File: src/rtl/dmem_access_ctrl.sv
// Data-memory access controller: arbitrates the MEM-stage pipeline port and a DMA/loader port
// onto a single fixed-latency Data_Memory, with a burst limit so DMA cannot starve.
module dmem_access_ctrl #(
  parameter int LATENCY   = 2,
  parameter int MAX_BURST = 3
) (
  input  logic        clk,
  input  logic        rst,
  input  logic        p_req,
  input  logic        p_we,
  input  logic [31:0] p_addr,
  input  logic [31:0] p_wdata,
  output logic [31:0] p_rdata,
  output logic        p_done,
  output logic        stall,
  input  logic        d_req,
  input  logic        d_we,
  input  logic [31:0] d_addr,
  input  logic [31:0] d_wdata,
  output logic [31:0] d_rdata,
  output logic        d_done,
  output logic        mem_write_En,
  output logic        mem_read_En,
  output logic [31:0] mem_addr,
  output logic [31:0] mem_wdata,
  input  logic [31:0] mem_rdata,
  output logic [1:0]  dbg_state
);

  // Request/done protocol: a requester raises *_req with stable we/addr/wdata and holds them
  // until its *_done pulse (one cycle); the access completes even if req drops early.
  typedef enum logic [1:0] {
    IDLE = 2'd0,
    BUSY = 2'd1,
    DONE = 2'd2
  } state_t;

  localparam logic [3:0] CNT_LOAD  = 4'(LATENCY - 1);
  localparam logic [2:0] BURST_MAX = 3'(MAX_BURST);

  state_t      state;
  state_t      state_nxt;
  logic [3:0]  cnt;
  logic [2:0]  burst;
  logic        owner_dma;
  logic        lat_we;
  logic [31:0] lat_addr;
  logic [31:0] lat_wdata;
  logic        grant;
  logic        grant_dma;

  assign grant     = (state == IDLE) && (p_req || d_req);
  // DMA only overrides a pending pipeline request once the pipeline has used its burst.
  assign grant_dma = d_req && (!p_req || (burst == BURST_MAX));

  always_ff @(posedge clk) begin
    if (rst) state <= IDLE;
    else     state <= state_nxt;
  end

  always_comb begin
    state_nxt = state;
    case (state)
      IDLE:    if (p_req || d_req) state_nxt = BUSY;
      BUSY:    if (cnt == 4'd0) state_nxt = DONE;
      DONE:    state_nxt = IDLE;
      default: state_nxt = IDLE;
    endcase
  end

  always_ff @(posedge clk) begin
    if (rst) begin
      cnt       <= 4'd0;
      burst     <= 3'd0;
      owner_dma <= 1'b0;
      lat_we    <= 1'b0;
      lat_addr  <= 32'd0;
      lat_wdata <= 32'd0;
      p_rdata   <= 32'd0;
      d_rdata   <= 32'd0;
    end else if (grant) begin
      owner_dma <= grant_dma;
      lat_we    <= grant_dma ? d_we    : p_we;
      lat_addr  <= grant_dma ? d_addr  : p_addr;
      lat_wdata <= grant_dma ? d_wdata : p_wdata;
      cnt       <= CNT_LOAD;
      if (grant_dma || !d_req)   burst <= 3'd0;
      else if (burst != BURST_MAX) burst <= burst + 3'd1;
    end else if (state == BUSY) begin
      if (cnt != 4'd0) begin
        cnt <= cnt - 4'd1;
      end else if (!lat_we) begin
        if (owner_dma) d_rdata <= mem_rdata;
        else           p_rdata <= mem_rdata;
      end
    end
  end

  always_comb begin
    mem_write_En = 1'b0;
    mem_read_En  = 1'b0;
    mem_addr     = 32'd0;
    mem_wdata    = 32'd0;
    p_done       = 1'b0;
    d_done       = 1'b0;
    if (state == BUSY) begin
      mem_write_En = lat_we;
      mem_read_En  = !lat_we;
      mem_addr     = lat_addr;
      mem_wdata    = lat_wdata;
    end
    if (state == DONE) begin
      p_done = !owner_dma;
      d_done = owner_dma;
    end
  end

  assign stall     = p_req & ~p_done;
  assign dbg_state = state;

endmodule

File: config.mk
export PLATFORM = ihp-sg13g2
export DESIGN_NAME = dmem_access_ctrl
export DESIGN_NICKNAME = d
export VERILOG_FILES = /design/src/rtl/dmem_access_ctrl.sv
export SDC_FILE = /design/constraint.sdc
export NUM_CORES = 1
export LEC_CHECK = 0
export ABC_CLOCK_PERIOD_IN_PS = 3250
export BUFFER_PORTS_ARGS = -buffer_cell sg13g2_buf_4
export CORE_UTILIZATION = 40
export DETAILED_ROUTE_END_ITERATION = 6
export PLACE_DENSITY = 0.65
export SLEW_MARGIN = 20
export SYNTH_ARGS = -nofsm -noshare
export SYNTH_HDL_FRONTEND = slang
export SYNTH_SLANG_ARGS = --single-unit
File: constraint.sdc
create_clock -name clk -period 3.25 [get_ports clk]
set_input_delay 0.65 -clock clk [delete_from_list [all_inputs] [get_ports clk]]
set_output_delay 0.65 -clock clk [all_outputs]
set_load 0.05 [all_outputs]
After elaboration in Yosys (flattened, before gate mapping)
Index checks and enable logic that the tools add are counted.
Widths: inputs -> output; s select.
{ "classes": {"add_sub_neg": 2, "n_mul": 0, "div": 0, "magnitude_cmp": 0, "eq_ne": 6, "shift": 0, "n_mux": 17, "n_bitwise": 6, "reduce_logical": 22} }
{ "op_table": {"columns": ["cell", "count"], "rows": [
  ["$mux 32", 4],
  ["$reduce_and 5->1", 2],
  ["$mux 1", 8],
  ["$reduce_and 2->1", 4],
  ["$mux 3", 2],
  ["$reduce_bool 2->1", 3],
  ["$not 1->1", 5],
  ["$logic_not 1->1", 4],
  ["$logic_not 4->1", 1],
  ["$mux 2", 2],
  ["$pmux 2 s2", 1],
  ["$reduce_bool 4->1", 1],
  ["$sub 4x1->4 const B", 1],
  ["$add 3x1->3 const B", 1],
  ["$eq 3x2->1 const B", 1],
  ["$logic_or 1x1->1", 3],
  ["$ne 3x2->1 const B", 1],
  ["$eq 2x1->1 const B", 1],
  ["$eq 2x2->1 const B", 1],
  ["$logic_and 1x1->1", 2],
  ["$logic_not 2->1", 1],
  ["$ne 2x1->1 const B", 1],
  ["$ne 2x2->1 const B", 1],
  ["$reduce_or 2->1", 1],
  ["$and 1x1->1", 1]
]} }
{ "totals": {"ff_bits": 139, "latchBits": 0, "ramBits": 0, "mem_bits_ro": 0, "output_inout_bits": 135, "memories": 0} }

Depth between registers and ports, before layout
Gate-level depths: netlist of the first run.
{ "depth": {"word_depth": 6, "depth_mapped": 7, "ltp_nobuf": 4} }

Worst setup path before layout of the first run
Ideal clock, no wire load.
{ "synth_timing": {"path_type": "register to output", "from": "reg state[1], in the netlist dbg_state[1]", "to": "out stall", "arrival_ns": 1.360, "slack_ns": 1.240, "stages_incl_launch_ff": 4, "n_path_buf": 0, "path_cell_list": "dfrbpq_1 -> inv_1 -> nor3_1 -> nor2b_1"} }
{ "synth_between": {"elab_chain_cells": 4} }
{ "synth_rtl": {"columns": ["item", "line_no", "source"], "rows": [
  ["from (decl)", "41", "state_t state;"],
  ["from (signal assigned)", "58", "else state <= state_nxt;"],
  ["$eq 2x2->1", "112", "if (state == DONE) begin"],
  ["$mux 1", "112", null],
  ["net p_done", "14", "output logic p_done,"],
  ["$not 1->1", "118", "assign stall = p_req & ~p_done;"],
  ["$and 1x1->1", "118", null],
  ["to (decl)", "15", "output logic stall,"]
]} }
The timed path passes the listed nets, and every way through them passes these cells.

Worst setup path after layout of the first run
{ "layout_timing": {"from": "reg state[0], in the netlist dbg_state[0]", "to": "out mem_addr[1]"} }
{ "layout_between": {"elab_chain_cells": 2} }
{ "layout_rtl": {"columns": ["item", "line_no", "source"], "rows": [
  ["$eq 2x1->1", "106", "if (state == BUSY) begin"],
  ["$mux 32", "106", null],
  ["to (decl)", "24", "output logic [31:0] mem_addr,"]
]} }
Every way passes these cells.

==> summary.md, run 1 <==
| Metric | Value |
|---|---|
| Status | finished, violations left |
| Violated checks | max-fanout violations |
| Top_reg_cell synth | dfrbpq_1 |
| Metal4 Wirelength | 144 microns |
| Sequential fraction of the synthesis area | 0.519 |
| Crit path max fanout | 8 |
| GR Overflow Total | 0 |
| Pwr dens | 260 nW/um^2 |
| Max-fanout violation count | 1 |
| Fin crit share | 0.737 |
| Clock insertion delay at the later pin of the skew report | 0.37 ns |
| Cell Chain, Critical Path | nor2b_1 > buf_1 > buf_1 > buf_1 > and2_1 > buf_4 |
| Fmax | 0.417 GHz |
| Inserted Diodes | 0 |
| GRT Total Usage | 0.0913 |
| Period minus WS final | 2.40 ns |
| RSZ-0062 raised after global routing | false |
| Largest net degree at the start of global routing | 17 |
| WP buf/inv | 4 |
| Slew HR | 0.756 |
| Worst Setup Path Type | reg2out |
| WP data arrival | 1.75 ns |
| Synth Register Bits | 139 |
| Worst slew pin tran | 0.613 ns |
| Area contributors post-synth | dfrbpq_1 52%, and2_1 9.2%, mux2_1 9.1% |
| PortBufs | 300 |
| Initial DRC Count | 216 |
| MaxCap Viol Count | 0 |
| Clock root buffer master | buf_8 |
| Setup TNS | 0 ns |
| Die W | 216 microns |
| Top Family by Delay on Critical Path | buffers and inverters |
| Post-DP Area | 18,500 sq um |
| RePlAce Congestion | 0.606 |
| I/O pin total | 301 |
| WL Metal2 | 16,000 microns |
| Die Span Y | 216 microns |
| Share of layout cells above drive strength 1 | 0.393 |
| WL final | 32,000 microns |
| Number of fill cells | 1,661 |
| Number of synthesis warnings | 1 |
| Initial antenna violation count | 0 |
| Max IR drop VDD | 0.00486 V |
| Drc violations | 0 |
| Starting Density | 0.409 |
| Clk slew on worst S/H paths | 0.02 ns |
| CTS resizes | 0 |
| Nets | 1,377 |
| Cell mode on critical path | buf_1 |
| First-pass GRT wire length | 48,600 microns |
| CTS Buffer Depth | 3 |
| Die Area | 46,700 sq um |
| Vias | 5,958 |
| Post-Synthesis Cells | 702 |
| Rows | 47 |
| Via density | 4.88 |
| Wire per inst | 26.2 microns |
| Post-route ant nets | 0 |
| First drt pass iteration count | 4 |
| Vias in the first global route | 6,765 |
| Clk_skew | 0.0153 ns |
| HPWL Detailed | 26,300 microns |
| CTS tree | done |
| Mean Syn Cell Area | 18.7 sq um |
| CTS H-tree depth | 5 |
| CP required | 2.60 ns |
| TritonCTS buffer count | 49 |
| Synthesized area | 13,100 sq um |
| Placed Cells | 1,160 |
| Hold buffer count at cts | 0 |
| Reg area | 6810 sq um |
| Yosys top cell area share | 0.519 |
| Worst path slowest cell | nor2b_1 |
| Clock sinks | 139 |
| Area delta synth->final | 53.1% |
| Synth top cells by count | 139 x dfrbpq_1, 133 x and2_1, 72 x nand2_1 |
| Area of the core | 32,100 sq um |
| Multi-input logic area | 5750 sq um |
| Fin cells | 1,220 |
| Delay of the slowest critical-path stage | 0.31 ns |
| P_leak | 917 nW |
| Worst Hold Class | reg2reg |
| Metal3 wire length | 15,800 microns |
| Startpoint types | flop |
| Yosys top cell by area | dfrbpq_1 |
| Tapcell count | 0 |
| Most frequent cell after synthesis | dfrbpq_1 |
| Post-CTS setup buffers | 0 |
| Design Area, Final | 20,100 sq um |
| Final setup vio count | 0 |
| Worst setup EP type | output port |
| Distinct cells, synth | 25 |
| Final Hold Vio Count | 0 |
| Pins Over Slew Limit | 0 |
| Top Layer Used | Metal4 |
==> path summary, 6_finish.rpt <==
check | start | endpoint | slack, ns | cells after the start
max | dbg_state[0] | mem_addr[1] | 0.85 | 6
min | burst[2] | burst[2] | 0.28 | 1
max reg2reg | burst[0] | lat_addr[13] | 1.50 | 6
min reg2reg | burst[2] | burst[2] | 0.28 | 1
==> metal layers <==
metal,vias up,GRT usage
Metal5,-,0
Metal4,0,0
Metal3,23,0.161
Metal2,2605,0.209
Metal1,3330,-
==> worst register-to-register path, stage by stage, from the launching register on <==
cell	delay (ns)
dfrbpq_1	0.23
nand3b_1	0.14
a21oi_1	0.51
buf_4	0.30
buf_2	0.15
mux2_1	0.20
a21o_1	0.12
==> logic make-up after synthesis <==
kind of cell / after synthesis / synth area share
mux: 66 / 0.0913
simple gates: 296 / 0.206
buf+inv: 59 / 0.0425
other cells: 1 / 0.000553
compound gates: 141 / 0.141
flops: 139 / 0.519
==> through the flow <==
step,worst slack [ns],power (mW),utilization,hold slack [ns]
after floorplan,1.24,2.88,-,0.254
after global placement,1.12,3.15,0.578,0.264
after detailed placement,1.10,3.15,0.578,0.271
after CTS,0.794,5.26,0.626,0.279
after global routing,0.669,5.39,0.626,0.297
final,0.854,5.22,0.626,0.278
==> registers in the layout, summed over array words and instances (netlist names) <==
name	flops
dbg_state	2
lat_we	1
p_rdata	32
cnt	4
lat_wdata	32
burst	3
d_rdata	32
lat_addr	32
owner_dma	1
==> layout by cell type (no fill, tap or decap), types with 3 or more instances in the layout <==
cell type,instances
a21oi_2,60
or4_1,3
nor2b_1,5
nor3_1,6
buf_8,34
nand2_2,61
buf_2,6
buf_16,16
and2_1,133
a21oi_1,12
buf_4,301
dfrbpq_1,139
a21o_1,66
inv_1,15
tiehi,139
nand2_1,72
nor2_1,8
mux2_1,66
buf_1,67
==> final cells by class <==
class	count	area share
Inverter	4	0.00108
Tie cell	139	0.0502
Clock buffer	49	0.0749
Clock inverter	11	0.00298
Sequential cell	139	0.339
Timing Repair Buffer	375	0.246
Multi-Input combinational cell	503	0.286
==> power breakdown <==
part	internal (mW)	switching [mW]
clock network	1.47	0.620
logic	0.293	0.333
registers	2.46	0.0389
total	4.23	0.992
Power figures use the tool's default switching activity.
==> run 2, diff against run 1 <==
- ABC_CLOCK_PERIOD_IN_PS: 3250 -> 2250
- clock period: 3.25 -> 2.25 ns (I/O delays scaled with it)
==> run 2 against run 1 <==
  * The run still ends with max-fanout violations unresolved
  * Highest routed layer unchanged
  * Sequential power rose by 45%
  * Register-to-register slack worse by 0.86 ns
  * Clock skew is 0.0068 ns lower
  * Cell count up 0.33%
  * Final area increased by 0.31%
  * Largest cell class unchanged
  * Setup slack lost 0.67 ns
==> summary.md, run 2 (synthesis gave the netlist of run 1 again) <==
| Metric | Value |
|---|---|
| Most common library cell in the layout ignoring fill and taps | buf_4 |
| CTS Buffer Depth | 3 (unchanged) |
| Startpoint types | flop |
| Fin util | 0.628 (+0.00192) |
| Hold buffer count at cts | 0 (unchanged) |
| CTS H-tree depth | 5 (unchanged) |
| Initial antenna violation count | 0 (unchanged) |
| Die Area | 46,700 sq um (unchanged) |
| Inserted Diodes | 0 (unchanged) |
| Tot Pwr | 7.55 mW (+45%) |
| PortBufs | 300 (unchanged) |
| RePlAce Congestion | 0.608 (+0.40%) |
| Area delta synth->final | 53.5% |
| Drc violations | 0 (unchanged) |
| Int Power | 6.11 mW (+45%) |
| Via density | 4.99 (+2.2%) |
| Worst slew pin tran | 0.457 ns (-0.155 ns) |
| Pins Over Slew Limit | 0 (unchanged) |
| Clock sinks | 139 (unchanged) |
| Crit path max fanout | 8 (unchanged) |
| Share of layout cells above drive strength 1 | 0.398 (+0.00443) |
| Post-route ant nets | 0 (unchanged) |
| Net Sw Power | 1.44 mW (+45%) |
| Most frequent cells in the layout | 302 x buf_4, 139 x dfrbpq_1, 139 x tiehi, 133 x and2_1, 72 x nand2_1 |
| Worst r2r path cells | 6 (unchanged) |
| Starting Density | 0.409 (unchanged) |
| Fin crit share | 0.919 |
| WL final | 32,200 microns (+0.90%) |
| CP required | 1.80 ns (-0.80 ns) |
| CTS tree | done |
| Pwr dens | 375 nW/um^2 (+44%) |
| Area of the core | 32,100 sq um (unchanged) |
| I/O pin total | 301 (unchanged) |
| Worst Setup Path Type | reg2out |
| MaxCap Viol Count | 0 (unchanged) |
| Slew HR | 0.818 (+0.0620) |
| Setup TNS | 0 ns (unchanged) |
| Largest net degree at the start of global routing | 17 (unchanged) |
| P_leak | 916 nW (about the same) |
| Status | finished, violations left |
| Vias in the first global route | 6,908 (+2.1%) |
| Tapcell count | 0 (unchanged) |
| Rows | 47 (unchanged) |
| Max IR drop VDD | 0.0120 V (+150%) |
| Clock root buffer master | buf_8 |
| Die W | 216 microns (unchanged) |
| Worst setup EP type | output port |
| Clock Power Share | 0.400 (about the same) |
| GR Overflow Total | 0 (unchanged) |
| Vias | 6,111 (+2.6%) |
| Clock insertion delay at the later pin of the skew report | 0.37 ns (about the same) |
| CTS resizes | 0 (unchanged) |
| Post-CTS setup buffers | 0 (unchanged) |
| Clk slew on worst S/H paths | 0.03 ns (about the same) |
| RSZ-0062 raised after global routing | false |
| Worst Hold Class | in2reg |
| HPWL Detailed | 26,600 microns (+1.5%) |
| Initial DRC Count | 221 (+2.3%) |
| First drt pass iteration count | 5 (+1) |
| Nets | 1,381 (+0.29%) |
| WP data arrival | 1.62 ns (-0.13 ns) |
| Hold Path Stages | 3 (+2) |
| Final setup vio count | 0 (unchanged) |
| First-pass GRT wire length | 49,300 microns (+1.5%) |
| Gate power share | 0.121 (about the same) |
| Violated checks | max-fanout violations |
| Period minus WS final | 2.07 ns |
| GRT Total Usage | 0.0927 (+0.00137) |
| Wire per inst | 26.3 microns (+0.57%) |
| Die Span Y | 216 microns (unchanged) |
| Sw frac | 0.191 (+0.000422) |
| Fmax | 0.484 GHz |
| Clk_skew | 0.00858 ns (-0.00676 ns) |
| Sequential share of power | 0.479 (about the same) |
| Max-fanout violation count | 1 (unchanged) |
| Final Hold Vio Count | 0 (unchanged) |
| TritonCTS buffer count | 49 (unchanged) |
[run 2: cell types whose count changed in the layout (fill, tap and decap cells not counted), sizes merged]
cell  previous run  this run
buf            424       428
[run 2: critical path, cell delays in order, from the launching register on]
cell	delay [ns]
dfrbpq_1	0.23
nor2b_1	0.35
buf_1	0.25
buf_1	0.17
and2_1	0.12
buf_4	0.13
[run 2: final cells by class]
class                           count  area (sq um)
Multi-Input combinational cell    503          5750
Inverter                            4          21.8
Tie cell                          139          1010
Sequential cell                   139          6810
Clock inverter                     11          59.9
Timing Repair Buffer              379          5000
Clock buffer                       49          1500
Fill cell                        1640         11900
[run 2: metal layers]
metal,GRT usage,wire length (microns)
Metal2,0.212,16100
Metal3,0.163,16000
Metal4,0,147
Metal5,0,0
[run 2: worst paths after layout]
check | from | end | slack (ns)
worst min register to register | burst[2] | burst[2] | 0.27
worst min-delay path | mem_rdata[23] | p_rdata[23] | 0.25
worst max-delay path | dbg_state[0] | mem_wdata[26] | 0.18
worst max register to register | burst[0] | lat_wdata[25] | 0.64
[run 2: power groups by stage]
stage	combinational, mW	sequential (mW)	clock [mW]
floorplan	0.461	3.69	0
global placement	0.911	3.64	0
detailed placement	0.915	3.64	0
CTS	0.920	3.62	3.05
global route	0.984	3.63	3.17
finish	0.913	3.62	3.02
[run 2: stage by stage]
| stage | cell area [sq um] | hold WS (ns) | worst slack [ns] | cells |
|---|---|---|---|---|
| floorplan | 14100 | 0.254 | 0.440 | 840 |
| global placement | 18600 | 0.265 | 0.452 | 1164 |
| detailed placement | 18600 | 0.267 | 0.412 | 1164 |
| CTS | 20100 | 0.223 | 0.122 | 1224 |
| global route | 20100 | 0.216 | 0.00582 | 1224 |
| finish | 20100 | 0.249 | 0.182 | 1224 |
==> run 3, diff against run 2 <==
- CTS_BUF_LIST: unset -> sg13g2_buf_16
==> run 3 against run 2 <==
  * The run still ends with max-fanout violations unresolved
  * Non-clock buffer count did not move
  * Setup slack better by 0.084 ns
  * Routed wire length barely moved
  * Critical endpoint unchanged
  * Critical path type unchanged
  * Sequential cell count unchanged
==> summary.md, run 3 (synthesis gave the netlist of run 1 again) <==
| Metric | Value |
|---|---|
| Status | finished, violations left |
| Violated checks | max-fanout violations |
| Sequential share of power | 0.413 (-0.066) |
| Hold buffer count at cts | 0 (unchanged) |
| Post-CTS setup buffers | 0 (unchanged) |
| RePlAce Congestion | 0.608 (unchanged) |
| Sw frac | 0.184 (-0.00680) |
| First drt pass iteration count | 4 (-1) |
| Worst Hold Class | reg2reg |
| CTS H-tree depth | 5 (unchanged) |
| WP data arrival | 1.53 ns (-0.09 ns) |
| Number of fill cells | 1,567 (-4.5%) |
| Gate power share | 0.104 (-0.017) |
| Slew HR | 0.814 (-0.00399) |
| Post-route ant nets | 0 (unchanged) |
| Wire per inst | 26.4 microns (about the same) |
| Tot Pwr | 8.77 mW (+16%) |
| Largest net degree at the start of global routing | 17 (unchanged) |
| Critical path depth | 5 (unchanged) |
| Delay of the slowest critical-path stage | 0.35 ns (about the same) |
| Initial DRC Count | 209 (-5.4%) |
| Pwr dens | 420 nW/um^2 (+12%) |
| Starting Density | 0.409 (unchanged) |
| Worst r2r path cells | 6 (unchanged) |
| Worst slew pin tran | 0.467 ns (+0.0100 ns) |
| Nets | 1,381 (unchanged) |
| WL final | 32,300 microns (about the same) |
| Fmax | 0.504 GHz (+4.3%) |
| Area of the core | 32,100 sq um (unchanged) |
| GRT Total Usage | 0.0927 (about the same) |
| Startpoint types | flop |
| Clock insertion delay at the later pin of the skew report | 0.28 ns (-0.09 ns) |
| Worst reg2reg endpoint | lat_wdata[25] |
| MaxCap Viol Count | 0 (unchanged) |
| Die W | 216 microns (unchanged) |
| CTS Buffer Depth | 3 (unchanged) |
| Worst Setup EP | mem_wdata[26] |
| Most frequent cells in the layout | 302 x buf_4, 139 x dfrbpq_1, 139 x tiehi, 133 x and2_1, 72 x nand2_1 |
| Via density | 5.01 (+0.31%) |
| Area delta synth->final | 59.0% |
| Max-fanout violation count | 1 (unchanged) |
| Vias | 6,130 (+0.31%) |
| Pins Over Slew Limit | 0 (unchanged) |
| Clock root buffer master | buf_16 |
| Cell mode on critical path | buf_1 |
| Fin crit share | 0.882 (-0.0375) |
| WP buf/inv | 3 (unchanged) |
| Most common library cell in the layout ignoring fill and taps | buf_4 |
| Die Area | 46,700 sq um (unchanged) |
| Setup TNS | 0 ns (unchanged) |
| GR Overflow Total | 0 (unchanged) |
| Metal3 wire length | 16,000 microns (+0.22%) |
| Int Power | 7.16 mW (+17%) |
| Clk_skew | 0.00559 ns (-0.00299 ns) |
| WL Metal2 | 16,200 microns (+0.30%) |
| Net Sw Power | 1.61 mW (+12%) |
| Reg2Reg Setup Slack | 0.63 ns (about the same) |
| Final Hold Vio Count | 0 (unchanged) |
| RSZ-0062 raised after global routing | false |
| CTS tree | done |
| Vias in the first global route | 6,931 (+0.33%) |
| P_leak | 898 nW (-2.0%) |
| Rows | 47 (unchanged) |
| Initial antenna violation count | 0 (unchanged) |
| PortBufs | 300 (unchanged) |
| I/O pin total | 301 (unchanged) |
| First-pass GRT wire length | 49,400 microns (+0.17%) |
| Max IR drop VDD | 0.0154 V (+28%) |
| Inserted Diodes | 0 (unchanged) |
| Clock sinks | 139 (unchanged) |
| Crit path max fanout | 8 (unchanged) |
| Design Area, Final | 20,900 sq um (+3.6%) |
| Clk slew on worst S/H paths | 0.02 ns (about the same) |
| Worst Setup Path Type | reg2out |
| CTS resizes | 0 (unchanged) |
| Final setup vio count | 0 (unchanged) |
| Worst path slowest cell | nor2b_1 |
| Die Span Y | 216 microns (unchanged) |
| R2R Path Start | burst[0] |
| HPWL Detailed | 26,600 microns (unchanged) |
| Post-DP Area | 18,600 sq um (unchanged) |
| Cell Chain, Critical Path | nor2b_1 > buf_1 > buf_1 > and2_1 > buf_4 |
| Clock Power Share | 0.483 (+0.083) |
| Tapcell count | 0 (unchanged) |
| Worst setup EP type | output port |
| Setup crit start | dbg_state[0] |
| Period minus WS final | 1.98 ns (-0.0844 ns) |
| TritonCTS buffer count | 49 (unchanged) |
| Share of layout cells above drive strength 1 | 0.398 (unchanged) |
| Top Family by Delay on Critical Path | buffers and inverters |
| Drc violations | 0 (unchanged) |
| Metal4 Wirelength | 84 microns (-43%) |
| CP required | 1.80 ns (about the same) |
-- run 3: changes by cell type in the layout (fill, tap and decap cells not counted) --
cell    before  now
buf_8       35    2
buf_16      16   49
-- run 3: worst min-delay path by stage --
stage,endpoint,depth (start not counted),startpoint
final,burst[2],1,burst[2]
after global routing,burst[2],1,burst[2]
after floorplan,burst[2],1,burst[2]
after detailed placement,burst[2],1,burst[2]
after CTS,burst[2],1,burst[2]
after global placement,burst[2],1,burst[2]
-- run 3: power by group through the flow --
stage / sequential [mW] / combinational, mW / clock [mW]
3_3_place_gp: 3.64 / 0.911 / 0
4_1_cts: 3.62 / 0.920 / 4.27
5_1_grt: 3.64 / 0.984 / 4.38
3_5_place_dp: 3.64 / 0.915 / 0
2_1_floorplan: 3.69 / 0.461 / 0
6_report: 3.62 / 0.913 / 4.23
-- run 3: metal layers --
metal | share of wire | vias up | track usage
Metal5 | 0 | - | 0
Metal4 | 0.0026 | 0 | 0
Metal3 | 0.50 | 22 | 0.163
Metal2 | 0.50 | 2764 | 0.212
Metal1 | - | 3344 | -
-- run 3: final cells by class --
| class | count | area (sq um) | area share |
|---|---|---|---|
| Inverter | 4 | 21.8 | 0.00104 |
| Clock buffer | 49 | 2220 | 0.107 |
| Clock inverter | 11 | 59.9 | 0.00287 |
| Sequential cell | 139 | 6810 | 0.326 |
| Timing Repair Buffer | 379 | 5000 | 0.239 |
| Multi-Input combinational cell | 503 | 5750 | 0.275 |
| Tie cell | 139 | 1010 | 0.0484 |
-- run 3: worst reg2reg max path: cells and delay by family (launching register included) --
family          cells  stage delay (ns)
compound gates      2             0.52
buf+inv             2             0.41
flops               1             0.22
mux                 1             0.21
simple gates        1             0.13
-- run 3: per-stage QoR --
step | instances | setup WS, ns | util | hold WS, ns
2_1_floorplan | 840 | 0.440 | - | 0.254
3_3_place_gp | 1164 | 0.452 | 0.580 | 0.265
3_5_place_dp | 1164 | 0.412 | 0.580 | 0.267
4_1_cts | 1224 | 0.205 | 0.651 | 0.274
5_1_grt | 1224 | 0.0915 | 0.651 | 0.285
6_report | 1224 | 0.266 | 0.651 | 0.270
